### config.mk
export PLATFORM = asap7
export DESIGN_NAME = rng_scheduler_flat
export DESIGN_NICKNAME = d
export VERILOG_FILES = /design/src/rtl/rng_scheduler_if.sv /design/src/rtl/rng_scheduler.sv /design/src/flat_wrapper.sv
export SDC_FILE = /design/constraint.sdc
export NUM_CORES = 1
export LEC_CHECK = 0
export BUFFER_PORTS_ARGS = -buffer_cell BUFx4_ASAP7_75t_R
export CAP_MARGIN = 20
export CORE_ASPECT_RATIO = 1.2
export CORE_MARGIN = 1
export CORE_UTILIZATION = 45
export CORNER = WC
export CTS_BUF_LIST = BUFx8_ASAP7_75t_R
export CTS_CLUSTER_SIZE = 12
export DETAILED_ROUTE_END_ITERATION = 8
export GPL_TIMING_DRIVEN = 0
export PLACE_DENSITY = 0.69
export RECOVER_POWER = 100
export SLEW_MARGIN = 5
export SYNTH_ARGS = -nofsm -noshare
export SYNTH_HDL_FRONTEND = slang
export SYNTH_SLANG_ARGS = --single-unit
### constraint.sdc
# times in ps, capacitances in fF
create_clock -name i_clk -period 795 [get_ports i_clk]
set_clock_uncertainty 10 [all_clocks]
set_input_delay 79.5 -clock i_clk [delete_from_list [all_inputs] [get_ports i_clk]]
set_output_delay 79.5 -clock i_clk [all_outputs]
set_load 2 [all_outputs]
### src/rtl/rng_scheduler_if.sv
// Bundle of request, limit, LFSR and result signals shared by the RNG
// scheduler and its consumers.
interface rng_scheduler_if #(
   parameter int unsigned N_REQ = 4,
   parameter int unsigned WIDTH = 10
);
   logic [N_REQ-1:0]       req;
   logic [N_REQ*WIDTH-1:0] limit;
   logic [WIDTH-1:0]       lfsr_value;
   logic [N_REQ-1:0]       ack;
   logic [WIDTH-1:0]       rng_out;
   logic                   busy;
   logic                   lfsr_stuck;

   modport master (
      output req, limit, lfsr_value,
      input  ack, rng_out, busy, lfsr_stuck
   );

   modport slave (
      input  req, limit, lfsr_value,
      output ack, rng_out, busy, lfsr_stuck
   );
endinterface

### src/rtl/rng_scheduler.sv
// Round-robin front end for a free-running LFSR.  It reduces one captured
// sample modulo the granted requester's limit with a bit-serial restoring remainder.
module rng_scheduler #(
   parameter int unsigned N_REQ = 4,
   parameter int unsigned WIDTH = 10
) (
   input logic           i_clk,
   input logic           i_reset,
   rng_scheduler_if.slave io_bus
);
   localparam int unsigned IW = (N_REQ > 1) ? $clog2(N_REQ) : 1;
   localparam int unsigned CW = (WIDTH > 1) ? $clog2(WIDTH) : 1;

   typedef enum logic [1:0] {StIdle, StReduce, StDone} state_e;

   state_e           r_state;
   logic [IW-1:0]    r_rr_ptr;
   logic [IW-1:0]    r_grant;
   logic [WIDTH-1:0] r_sample;
   logic [WIDTH-1:0] r_lim;
   logic [WIDTH:0]   r_rem;
   logic [CW-1:0]    r_bit_cnt;
   logic [N_REQ-1:0] r_ack;
   logic [WIDTH-1:0] r_rng_out;
   logic [WIDTH-1:0] r_prev;
   logic             r_eq;

   logic             w_found;
   logic [IW-1:0]    w_grant;
   logic [IW-1:0]    w_next_ptr;
   logic [WIDTH:0]   w_t;
   logic [WIDTH:0]   w_rem_next;

   // Scan from the highest offset down so the nearest set bit at or after rr_ptr wins.
   always_comb begin
      w_found = 1'b0;
      w_grant = '0;
      for (int k = N_REQ - 1; k >= 0; k--) begin
         if (io_bus.req[(int'(r_rr_ptr) + k) % N_REQ]) begin
            w_found = 1'b1;
            w_grant = IW'((int'(r_rr_ptr) + k) % N_REQ);
         end
      end
      w_next_ptr = (w_grant == IW'(N_REQ - 1)) ? '0 : w_grant + IW'(1);
   end

   always_comb begin
      w_t        = {r_rem[WIDTH-1:0], r_sample[r_bit_cnt]};
      w_rem_next = (w_t >= {1'b0, r_lim}) ? (w_t - {1'b0, r_lim}) : w_t;
   end

   always_ff @(posedge i_clk or negedge i_reset) begin
      if (!i_reset) begin
         r_state   <= StIdle;
         r_rr_ptr  <= '0;
         r_grant   <= '0;
         r_sample  <= '0;
         r_lim     <= '0;
         r_rem     <= '0;
         r_bit_cnt <= '0;
         r_ack     <= '0;
         r_rng_out <= '0;
      end else begin
         unique case (r_state)
            StIdle: begin
               if (w_found) begin
                  r_grant   <= w_grant;
                  r_sample  <= io_bus.lfsr_value;
                  r_lim     <= io_bus.limit[int'(w_grant)*WIDTH +: WIDTH];
                  r_rem     <= '0;
                  r_bit_cnt <= CW'(WIDTH - 1);
                  r_rr_ptr  <= w_next_ptr;
                  r_state   <= StReduce;
               end
            end
            StReduce: begin
               r_rem <= w_rem_next;
               if (r_bit_cnt == '0) begin
                  // A zero limit means unbounded: hand back the raw sample.
                  r_rng_out <= (r_lim == '0) ? r_sample : w_rem_next[WIDTH-1:0];
                  r_ack     <= N_REQ'(1) << r_grant;
                  r_state   <= StDone;
               end else begin
                  r_bit_cnt <= r_bit_cnt - CW'(1);
               end
            end
            StDone: begin
               r_ack   <= '0;
               r_state <= StIdle;
            end
            default: r_state <= StIdle;
         endcase
      end
   end

   // Two consecutive equal observations flag a halted or all-zero LFSR.
   always_ff @(posedge i_clk or negedge i_reset) begin
      if (!i_reset) begin
         r_prev <= '0;
         r_eq   <= 1'b0;
      end else begin
         r_prev <= io_bus.lfsr_value;
         r_eq   <= (io_bus.lfsr_value == r_prev);
      end
   end

   assign io_bus.ack        = r_ack;
   assign io_bus.rng_out    = r_rng_out;
   assign io_bus.busy       = (r_state != StIdle);
   assign io_bus.lfsr_stuck = r_eq && (io_bus.lfsr_value == r_prev);
endmodule

### src/flat_wrapper.sv
// flat-port wrapper written by rule: the top's interface ports become plain ports
module rng_scheduler_flat 
#(
   parameter int unsigned N_REQ = 4,
   parameter int unsigned WIDTH = 10
)
  (i_clk, i_reset, io_bus_req, io_bus_limit, io_bus_lfsr_value, io_bus_ack, io_bus_rng_out, io_bus_busy, io_bus_lfsr_stuck);
  rng_scheduler_if #(.N_REQ(N_REQ), .WIDTH(WIDTH)) io_bus_i ();
  input logic i_clk;
  input logic i_reset;
  input wire logic [$bits(io_bus_i.req)-1:0] io_bus_req;
  input wire logic [$bits(io_bus_i.limit)-1:0] io_bus_limit;
  input wire logic [$bits(io_bus_i.lfsr_value)-1:0] io_bus_lfsr_value;
  output wire logic [$bits(io_bus_i.ack)-1:0] io_bus_ack;
  output wire logic [$bits(io_bus_i.rng_out)-1:0] io_bus_rng_out;
  output wire logic [$bits(io_bus_i.busy)-1:0] io_bus_busy;
  output wire logic [$bits(io_bus_i.lfsr_stuck)-1:0] io_bus_lfsr_stuck;
  assign io_bus_i.req = io_bus_req;
  assign io_bus_i.limit = io_bus_limit;
  assign io_bus_i.lfsr_value = io_bus_lfsr_value;
  assign io_bus_ack = io_bus_i.ack;
  assign io_bus_rng_out = io_bus_i.rng_out;
  assign io_bus_busy = io_bus_i.busy;
  assign io_bus_lfsr_stuck = io_bus_i.lfsr_stuck;
  rng_scheduler #(.N_REQ(N_REQ), .WIDTH(WIDTH)) u_core (.i_clk(i_clk), .i_reset(i_reset), .io_bus(io_bus_i));
endmodule
==> results.json, run 1 <==
{
  "fin_nets": 716,
  "cp-end-kind": "flop",
  "synth_top_cell_area_share": 0.368,
  "grt_pass1_wl_um": 2380,
  "ys_ff_latch": 65,
  "first_iter_violations": 198,
  "clk_latency_ps": 77,
  "slew_viol_final": 66,
  "violations": "slew limit",
  "dieArea_um2": 202,
  "synth_commonest_cells": "DFFASRHQNx1 (65), INVx1 (60), AO21x1 (45), NAND2x1 (41), AND2x2 (32)",
  "seq_area_um2": 24.6,
  "core_area_um2": 146,
  "clock-sinks": 65,
  "cts_buffers": 9,
  "final_util": 0.563,
  "fill_cells": 785,
  "relSlewSlack": -0.382,
  "track_usage": 0.0908,
  "area_growth_pct": 23.0,
  "tns_ps": 0,
  "clock_path_buffers": 2,
  "ant_nets": 0,
  "netlist-cell-type-count": 41,
  "synth_most_common_cell": "DFFASRHQNx1",
  "grt_max_degree": 66,
  "drt_pre_antenna_iters": 4,
  "worst_pin_slew_ps": 442,
  "place_ws_ps": -31.8,
  "power.density_nw_per_um2": 7430,
  "fmax_mhz": 1290,
  "ys_warn_count": 1,
  "hold_viol_final": 0,
  "vias_per_cell": 6.78,
  "drt_wl_total_um": 1480,
  "fp.dieH_um": 15.4,
  "vdd_drop_max_mv": 3.15,
  "period_share": 0.976,
  "cp_max_fo": 5,
  "syn_area_um2": 67.0,
  "gp_congestion": 0.615,
  "io_pins": 72,
  "placedCellCount": 739,
  "drive_gt1_frac": 0.366,
  "cts_hold_buf": 0,
  "cts_htree_levels": 3,
  "setup_ws_ps": 18.8,
  "cts_root_buf": "BUFx8",
  "setup_viol_count_final": 0,
  "antenna_cells": 0,
  "syn_inst": 506,
  "cp-start-kind": "flop",
  "route.detailed.drc": 0,
  "final.min_clock_period_ps": 776,
  "cts_tree": "built",
  "yosysTopAreaCell": "DFFASRHQNx1",
  "worstPathArrival_ps": 813,
  "grt_pass1_vias": 4905,
  "dp_hpwl_um": 1170,
  "synth.avg_cell_area_um2": 0.132,
  "die_w_um": 13.1,
  "async_reset_ff_frac": 1.00,
  "initial_utilization": 0.457,
  "path_class": "reg -> reg",
  "required_ps": 832,
  "synthFlopType": "DFFASRHQNx1",
  "status": "finished with violations",
  "p_leak_nw": 794,
  "vias": 5169,
  "multi_input_area_um2": 36.5,
  "fin_cells": 762,
  "ys_seq_area_frac": 0.368,
  "drv_cap": 0,
  "grt.overflow.total": 0,
  "port_buffers": 71,
  "wire_per_inst_um": 1.94,
  "clk_pin_slew_ps": 24,
  "synth_area_leaders": "DFFASRHQNx1 (37%), AO21x1 (5.9%), NAND2x1 (5.4%)",
  "rows": 49,
  "hp-class": "in -> reg"
}
## through the flow
step,area (um2),hold WS (ps),total power (W)
after floorplan,69.8,41.3,0.000477
after global placement,79.9,77.5,0.000538
after detailed placement,79.9,79.4,0.000543
after CTS,82.2,5.89,0.000610
after global routing,82.4,2.79,0.000636
final,82.4,6.96,0.000612
## power by group
group | leakage, nW | internal (W) | switching [W] | total [W]
logic | 600 | 0.000200 | 0.000189 | 0.000390
registers | 155 | 0.000120 | 0.0000373 | 0.000157
clock network | 38.5 | 0.0000333 | 0.0000317 | 0.0000651
## cell families after synthesis
| logic type | after synthesis | synth area share |
|---|---|---|
| AO/OA/AOI/OAI | 149 | 0.258 |
| XOR/XNOR | 23 | 0.0553 |
| adder cells (fa/ha/maj) | 6 | 0.0128 |
| buffers and inverters | 100 | 0.0862 |
| flip-flops | 65 | 0.368 |
| other | 1 | 0.000653 |
| AND/OR/NAND/NOR | 162 | 0.219 |
## cells in the final DEF, fill, tap and decap left out, types with 4 or more instances in the layout
cell | Yosys | final
MAJx2 | 5 | 5
INVx1 | 60 | 61
DFFASRHQNx1 | 65 | 65
NAND2x1 | 41 | 41
TIEHIx1 | 1 | 65
AO21x1 | 45 | 47
INVx2 | 3 | 4
AO22x1 | 6 | 6
AO221x1 | 10 | 10
BUFx4 | 0 | 70
BUFx8 | 0 | 9
BUFx2 | 30 | 39
AND4x1 | 15 | 15
XNOR2x2 | 12 | 12
OA21x2 | 11 | 11
OAI22x1 | 5 | 5
INVx3 | 2 | 4
NOR2x1 | 17 | 17
XOR2x2 | 10 | 10
AOI21x1 | 11 | 11
AND2x2 | 32 | 32
OR3x1 | 28 | 28
AND3x1 | 20 | 20
OAI21x1 | 12 | 12
OA211x2 | 30 | 30
## area by class of cell
| cell class | count | area share |
|---|---|---|
| multi-input cells | 340 | 0.443 |
| flip-flops and latches | 65 | 0.299 |
| repair buffers | 78 | 0.0940 |
| inverters | 65 | 0.0357 |
| well taps | 98 | 0.0347 |
| tie cells | 65 | 0.0345 |
| plain buffers | 35 | 0.0333 |
| clock buffers | 9 | 0.0191 |
| clock inverters | 7 | 0.00690 |
## layer usage
| metal | part of all wire | global-route usage | routed length, um | up-vias |
|---|---|---|---|---|
| M2 | 0.37 | 0.196 | 550 | 2844 |
| M5 | 0.032 | 0.0261 | 47 | 0 |
| M6 | 0 | 0 | 0 | 0 |
| M1 | - | - | - | 1985 |
| M7 | 0 | 0 | 0 | - |
| M4 | 0.077 | 0.0255 | 113 | 36 |
| M3 | 0.52 | 0.193 | 764 | 304 |
## critical path, cell delays in order (launching register included)
cell and delay, ps:
DFFASRHQNx1 115, INVx2 33, AO21x1 37, AOI221x1 42, AOI22x1 40, NAND2x1 26
FAx1 51, INVx1 29, MAJx2 49, AO221x1 50, AO222x2 63, OA211x2 55
XNOR2x2 50, AO21x1 29, OA211x2 41, BUFx6f 24
## state kept, by name, summed over array words and instances, names as in the netlist
signal / count
u_core.r_grant: 2
u_core.r_rr_ptr: 2
u_core.r_prev: 10
u_core.r_state: 2
u_core.io_bus.rng_out: 10
u_core.r_rem: 10
u_core.r_sample: 10
u_core.io_bus.ack: 4
u_core.r_lim: 10
u_core.r_bit_cnt: 4
u_core.r_eq: 1
## final timing paths
kind                                      startpoint                        to  slack (ps)  cells past startpoint
worst max-delay path             u_core.r_bit_cnt[0]  u_core.io_bus.rng_out[8]          19                     15
worst min-delay path            io_bus_lfsr_value[7]          u_core.r_prev[7]           7                      1
worst max register to register   u_core.r_bit_cnt[0]  u_core.io_bus.rng_out[8]          19                     15
worst min register to register  u_core.io_bus.ack[3]      u_core.io_bus.ack[3]          79                      1
max in group asynchronous                    i_reset        u_core.r_rr_ptr[0]         590                      1
min in group asynchronous                    i_reset      u_core.io_bus.ack[3]          94                      1
## repair_timing
item | 4_1_cts | 5_1_grt
resized for setup | 0 | 1
setup buffers | 3 | 4
pin swaps | 1 | 6
endpoints found under the setup margin | 2 | 1
Power figures use the tool's default switching activity.
==> run 2, diff against run 1 <==
--- a/config.mk
+++ b/config.mk
@@ -9,5 +9,4 @@
 export CAP_MARGIN = 20
 export CORE_ASPECT_RATIO = 1.2
-export CORE_MARGIN = 1
 export CORE_UTILIZATION = 45
 export CORNER = WC
@@ -16,5 +15,5 @@
 export DETAILED_ROUTE_END_ITERATION = 8
 export GPL_TIMING_DRIVEN = 0
-export PLACE_DENSITY = 0.69
+export PLACE_DENSITY = 0.67
 export RECOVER_POWER = 100
 export SLEW_MARGIN = 5
==> constraint.sdc (replaced) <==
# times in ps, capacitances in fF
create_clock -name i_clk -period 960 [get_ports i_clk]
set_clock_uncertainty 10 [all_clocks]
set_input_delay 144 -clock i_clk [delete_from_list [all_inputs] [get_ports i_clk]]
set_output_delay 144 -clock i_clk [all_outputs]
set_load 2 [all_outputs]
==> results.json, run 2 (same netlist as run 1, synthesis figures left out) <==
{
  "antenna_cells": 0,
  "setup_viol_count_final": 0,
  "io_pins": 72,
  "p_leak_nw": 784,
  "slew_viol_final": 66,
  "placedCellCount": 739,
  "layout_common_cells": "BUFx4 (70), DFFASRHQNx1 (65), TIEHIx1 (65), INVx1 (62), AO21x1 (47)",
  "drv_cap": 0,
  "m4_length_um": 117,
  "drive_gt1_frac": 0.358,
  "final.min_clock_period_ps": 855,
  "first_iter_violations": 97,
  "relSlewSlack": -0.366,
  "violations": "slew limit",
  "grt_max_degree": 66,
  "power.density_nw_per_um2": 6120,
  "route.detailed.drc": 0,
  "initial_utilization": 0.457,
  "clk_latency_ps": 77,
  "p_seq_frac": 0.261,
  "multi_input_area_um2": 36.5,
  "cts_root_buf": "BUFx8",
  "grt.overflow.total": 0,
  "worstPathArrival_ps": 892,
  "fin_nets": 709,
  "setup_ws_ps": 105,
  "fill_cells": 813,
  "p_int_w": 0.000287,
  "clk_pin_slew_ps": 25,
  "net-switching-power_w": 0.000212,
  "clockPowerShare": 0.108,
  "hold_viol_final": 0,
  "tns_ps": 0,
  "cts_buffers": 9,
  "rsz0062_at_grt": "false",
  "fin_cells": 755,
  "final_common_cell": "BUFx4",
  "port_buffers": 71,
  "cts_htree_levels": 3,
  "reg2regPathDepth": 15,
  "grt_pass1_wl_um": 2370,
  "cp-start-kind": "flop",
  "cts_hold_buf": 0,
  "cts_tree": "built",
  "holdPathStages": 1,
  "cp-end-kind": "flop",
  "wire_per_inst_um": 1.96,
  "worstReg2RegEnd": "u_core.io_bus.rng_out[8]",
  "combinationalPowerShare": 0.632,
  "r2r-start": "u_core.r_bit_cnt[0]",
  "grt_pass1_vias": 4828,
  "worst_pin_slew_ps": 437,
  "core_area_um2": 146,
  "hold_start": "io_bus_lfsr_value[0]",
  "required_ps": 997,
  "drt_wl_total_um": 1480,
  "status": "finished with violations",
  "fmax_mhz": 1170,
  "path_class": "reg -> reg",
  "dieArea_um2": 202,
  "track_usage": 0.0908,
  "cts_setup_buffers": 0,
  "fp.dieH_um": 15.4,
  "place_ws_ps": 133,
  "drt_pre_antenna_iters": 4,
  "switching_share": 0.424,
  "seq_area_um2": 24.6,
  "cts_resized": 0,
  "vias_per_cell": 6.75,
  "wl_m3_um": 780,
  "ant_nets": 0,
  "period_share": 0.890,
  "area_growth_pct": 22.1,
  "r2r_slack_ps": 105,
  "clock-sinks": 65,
  "top_layer_used": "M5",
  "gp_congestion": 0.606,
  "cp_max_fo": 8,
  "min_to": "u_core.r_prev[0]",
  "dp_hpwl_um": 1170,
  "wl_m2_um": 545,
  "clock_path_buffers": 2,
  "vias": 5095,
  "vdd_drop_max_mv": 2.35,
  "die_w_um": 13.1,
  "hp-class": "in -> reg",
  "rows": 49
}
[run 2: metrics by stage]
stage	power (W)	util	instance area [um2]	hold slack, ps
floorplan	0.000395	-	69.8	74.2
global placement	0.000446	0.545	79.9	77.4
detailed placement	0.000450	0.545	79.9	79.4
CTS	0.000504	0.560	82.0	70.5
global route	0.000521	0.558	81.8	67.5
finish	0.000500	0.558	81.8	71.2
[run 2: power by group through the flow]
stage                     combinational, W  sequential [W]  clock [W]
after floorplan                   0.000269        0.000125          0
final                             0.000316        0.000131  0.0000538
after global placement            0.000315        0.000132          0
after global routing              0.000331        0.000133  0.0000562
after CTS                         0.000318        0.000131  0.0000544
after detailed placement          0.000318        0.000132          0
[run 2: how the worst max path moves through the flow]
stage,start,endpoint,slack (ps),cells past startpoint
after floorplan,u_core.r_bit_cnt[0],u_core.io_bus.rng_out[8],176,15
after global placement,u_core.r_bit_cnt[0],u_core.io_bus.rng_out[8],138,15
after detailed placement,u_core.r_bit_cnt[0],u_core.io_bus.rng_out[8],133,15
after CTS,u_core.r_bit_cnt[0],u_core.io_bus.rng_out[8],129,15
after global routing,u_core.r_bit_cnt[0],u_core.io_bus.rng_out[8],74,15
final,u_core.r_bit_cnt[0],u_core.io_bus.rng_out[8],105,15
[run 2: final cells by class]
class | instances | share of cell area
tie | 65 | 0.0348
clock buffer | 9 | 0.0193
buffer | 35 | 0.0326
inverter | 65 | 0.0358
tap | 98 | 0.0349
sequential | 65 | 0.301
clock inverter | 7 | 0.00695
multi-input combinational | 340 | 0.446
timing repair buffer | 71 | 0.0883
[run 2: critical path: stages, from the launching register on]
cell,delay (ps)
DFFASRHQNx1,126
INVx1,65
AO21x1,45
AOI221x1,44
AOI22x1,61
NAND2x1,30
FAx1,51
INVx1,28
MAJx2,49
AO221x1,53
AO222x2,64
OA211x2,55
XNOR2x2,50
AO21x1,29
OA211x2,38
BUFx2,26
[run 2: layer usage]
metal,vias to the layer above,GRT usage
M7,-,0
M6,0,0
M5,0,0.0195
M4,39,0.0253
M3,283,0.200
M2,2802,0.194
M1,1971,-
==> run 3, diff against run 2 <==
ABC_AREA = 1   (was default)
CORE_UTILIZATION = 25   (was 45)
PLACE_DENSITY = default   (was 0.67)
==> results.json, run 3 <==
{
  "synth.avg_cell_area_um2": 0.136,
  "r2r_slack_ps": 265,
  "fin_nets": 665,
  "synth_commonest_cells": "DFFASRHQNx1 (65), AO21x1 (60), INVx1 (59), NAND2x1 (44), NOR2x1 (39)",
  "drt_wl_total_um": 1320,
  "clock_path_buffers": 2,
  "clk_latency_ps": 74,
  "final.min_clock_period_ps": 695,
  "worst_pin_slew_ps": 439,
  "die_w_um": 16.5,
  "fill_cells": 1269,
  "dieArea_um2": 320,
  "cp_max_fo": 10,
  "fmax_mhz": 1440,
  "vias_per_cell": 5.94,
  "cts_resized": 0,
  "drive_gt1_frac": 0.295,
  "critPathBufInv": 2,
  "syn_inst": 462,
  "hp-class": "reg -> reg",
  "synth_fa_ha_area_frac": 0.00741,
  "cpMaxStageDelayCell": "DFFASRHQNx1",
  "area_growth_pct": 24.0,
  "placedCellCount": 725,
  "synth_compound_area_frac": 0.264,
  "fp.dieH_um": 19.4,
  "clk_pin_slew_ps": 21,
  "io_pins": 72,
  "path_class": "reg -> reg",
  "gp_congestion": 0.534,
  "drv_cap": 0,
  "clock-sinks": 65,
  "syn_area_um2": 63.0,
  "synthFlopType": "DFFASRHQNx1",
  "worstReg2RegEnd": "u_core.io_bus.rng_out[5]",
  "rsz0062_at_grt": "false",
  "cts_root_buf": "BUFx8",
  "core_area_um2": 249,
  "cp_top_family": "simple AND/OR/NAND/NOR gates",
  "grt_max_degree": 66,
  "reg2regPathDepth": 14,
  "fin_cells": 739,
  "cts_hold_buf": 0,
  "async_reset_ff_frac": 1.00,
  "cp-end-kind": "flop",
  "status": "finished with violations",
  "required_ps": 994,
  "synth_top_cell_area_share": 0.391,
  "path_cells": "INVx1 > NAND2x1 > NOR2x1 > AOI21x1 > NAND2x1 > OAI21x1 > OAI21x1 > NAND2x1 > NAND2x2 > NAND2x1 > BUFx2 > AOI21x1 > AO21x1 > NAND2x2",
  "ys_warn_count": 1,
  "cts_buffers": 9,
  "whs_ps": 71.9,
  "ys_seq_area_frac": 0.391,
  "final_util": 0.313,
  "r2r-start": "u_core.r_bit_cnt[1]",
  "grt_pass1_vias": 4356,
  "drt_pre_antenna_iters": 4,
  "final_common_cell": "BUFx4",
  "yosysTopAreaCell": "DFFASRHQNx1",
  "route.detailed.drc": 0,
  "wire_per_inst_um": 1.79,
  "ys_ff_latch": 65,
  "netlist-cell-type-count": 37,
  "min_to": "u_core.io_bus.rng_out[2]",
  "synth_simple_gate_area_frac": 0.205,
  "cp-start-kind": "flop",
  "layout_common_cells": "BUFx4 (70), DFFASRHQNx1 (65), TIEHIx1 (65), INVx1 (61), AO21x1 (60)",
  "synth_comb_area_leader": "compound AO/OA/AOI/OAI gates",
  "grt.overflow.total": 0,
  "m4_length_um": 75,
  "wl_m2_um": 476,
  "port_buffers": 71,
  "cts_htree_levels": 3,
  "synth_most_common_cell": "DFFASRHQNx1",
  "ant_nets": 0,
  "antenna_cells": 0,
  "grt_pass1_wl_um": 2130,
  "tns_ps": 0,
  "cts_tree": "built",
  "dp_hpwl_um": 1080,
  "relSlewSlack": -0.371,
  "period_share": 0.724,
  "slew_viol_final": 66,
  "track_usage": 0.0521,
  "setup_viol_count_final": 0,
  "vias": 4393,
  "worstPathArrival_ps": 729,
  "cts_setup_buffers": 0,
  "synthXorXnorAreaFrac": 0.0509,
  "initial_utilization": 0.253,
  "holdPathStages": 1,
  "first_iter_violations": 130,
  "violations": "slew limit",
  "cpMostUsedCell": "NAND2x1",
  "slowest_delay_ps": 102,
  "rows": 64,
  "hold_viol_final": 0,
  "hold_start": "u_core.io_bus.rng_out[2]",
  "wl_m3_um": 696,
  "synth_area_leaders": "DFFASRHQNx1 (39%), AO21x1 (8.3%), NAND2x1 (6.1%)"
}
run 3: worst max-delay path by stage:
stage | slack, ps | cells after the start | end | start
2_1_floorplan | 314 | 18 | u_core.r_rem[8] | u_core.r_bit_cnt[0]
3_3_place_gp | 274 | 16 | u_core.r_rem[8] | u_core.r_bit_cnt[1]
3_5_place_dp | 276 | 16 | u_core.r_rem[8] | u_core.r_bit_cnt[1]
4_1_cts | 274 | 16 | u_core.r_rem[8] | u_core.r_bit_cnt[1]
5_1_grt | 230 | 14 | u_core.io_bus.rng_out[5] | u_core.r_bit_cnt[1]
6_report | 265 | 14 | u_core.io_bus.rng_out[5] | u_core.r_bit_cnt[1]
run 3: layer usage:
| layer | track usage | up-vias | share of wire |
|---|---|---|---|
| M1 | - | 1741 | - |
| M2 | 0.107 | 2442 | 0.36 |
| M3 | 0.109 | 148 | 0.53 |
| M4 | 0.0141 | 62 | 0.057 |
| M5 | 0.0237 | 0 | 0.057 |
| M6 | 0 | 0 | 0 |
| M7 | 0 | - | 0 |
run 3: final cells by class:
cell class	count	area (um2)	share of cell area
inverter	64	2.95	0.0377
clock inverter	5	0.306	0.00392
clock buffer	9	1.57	0.0202
multi-input combinational	314	33.1	0.424
tap	128	3.73	0.0478
sequential	65	24.6	0.316
buffer	18	1.69	0.0217
tie	65	2.84	0.0364
timing repair buffer	71	7.22	0.0924
run 3: kinds of logic after synthesis:
group,after synthesis
AO/OA/AOI/OAI,155
other,1
adder cells (fa/ha/maj),3
buffers and inverters,82
AND/OR/NAND/NOR,136
XOR/XNOR,20
flip-flops,65
run 3: through the flow:
stage,setup WS [ps],area [um2]
final,265,78.1
after floorplan,314,65.8
after global placement,274,76.7
after detailed placement,276,76.7
after CTS,274,78.6
after global routing,230,78.1
Power of run 3 is left out: the tool's default activity adds up to more than one toggle a clock period on the data nets, which glitch-free logic cannot reach.
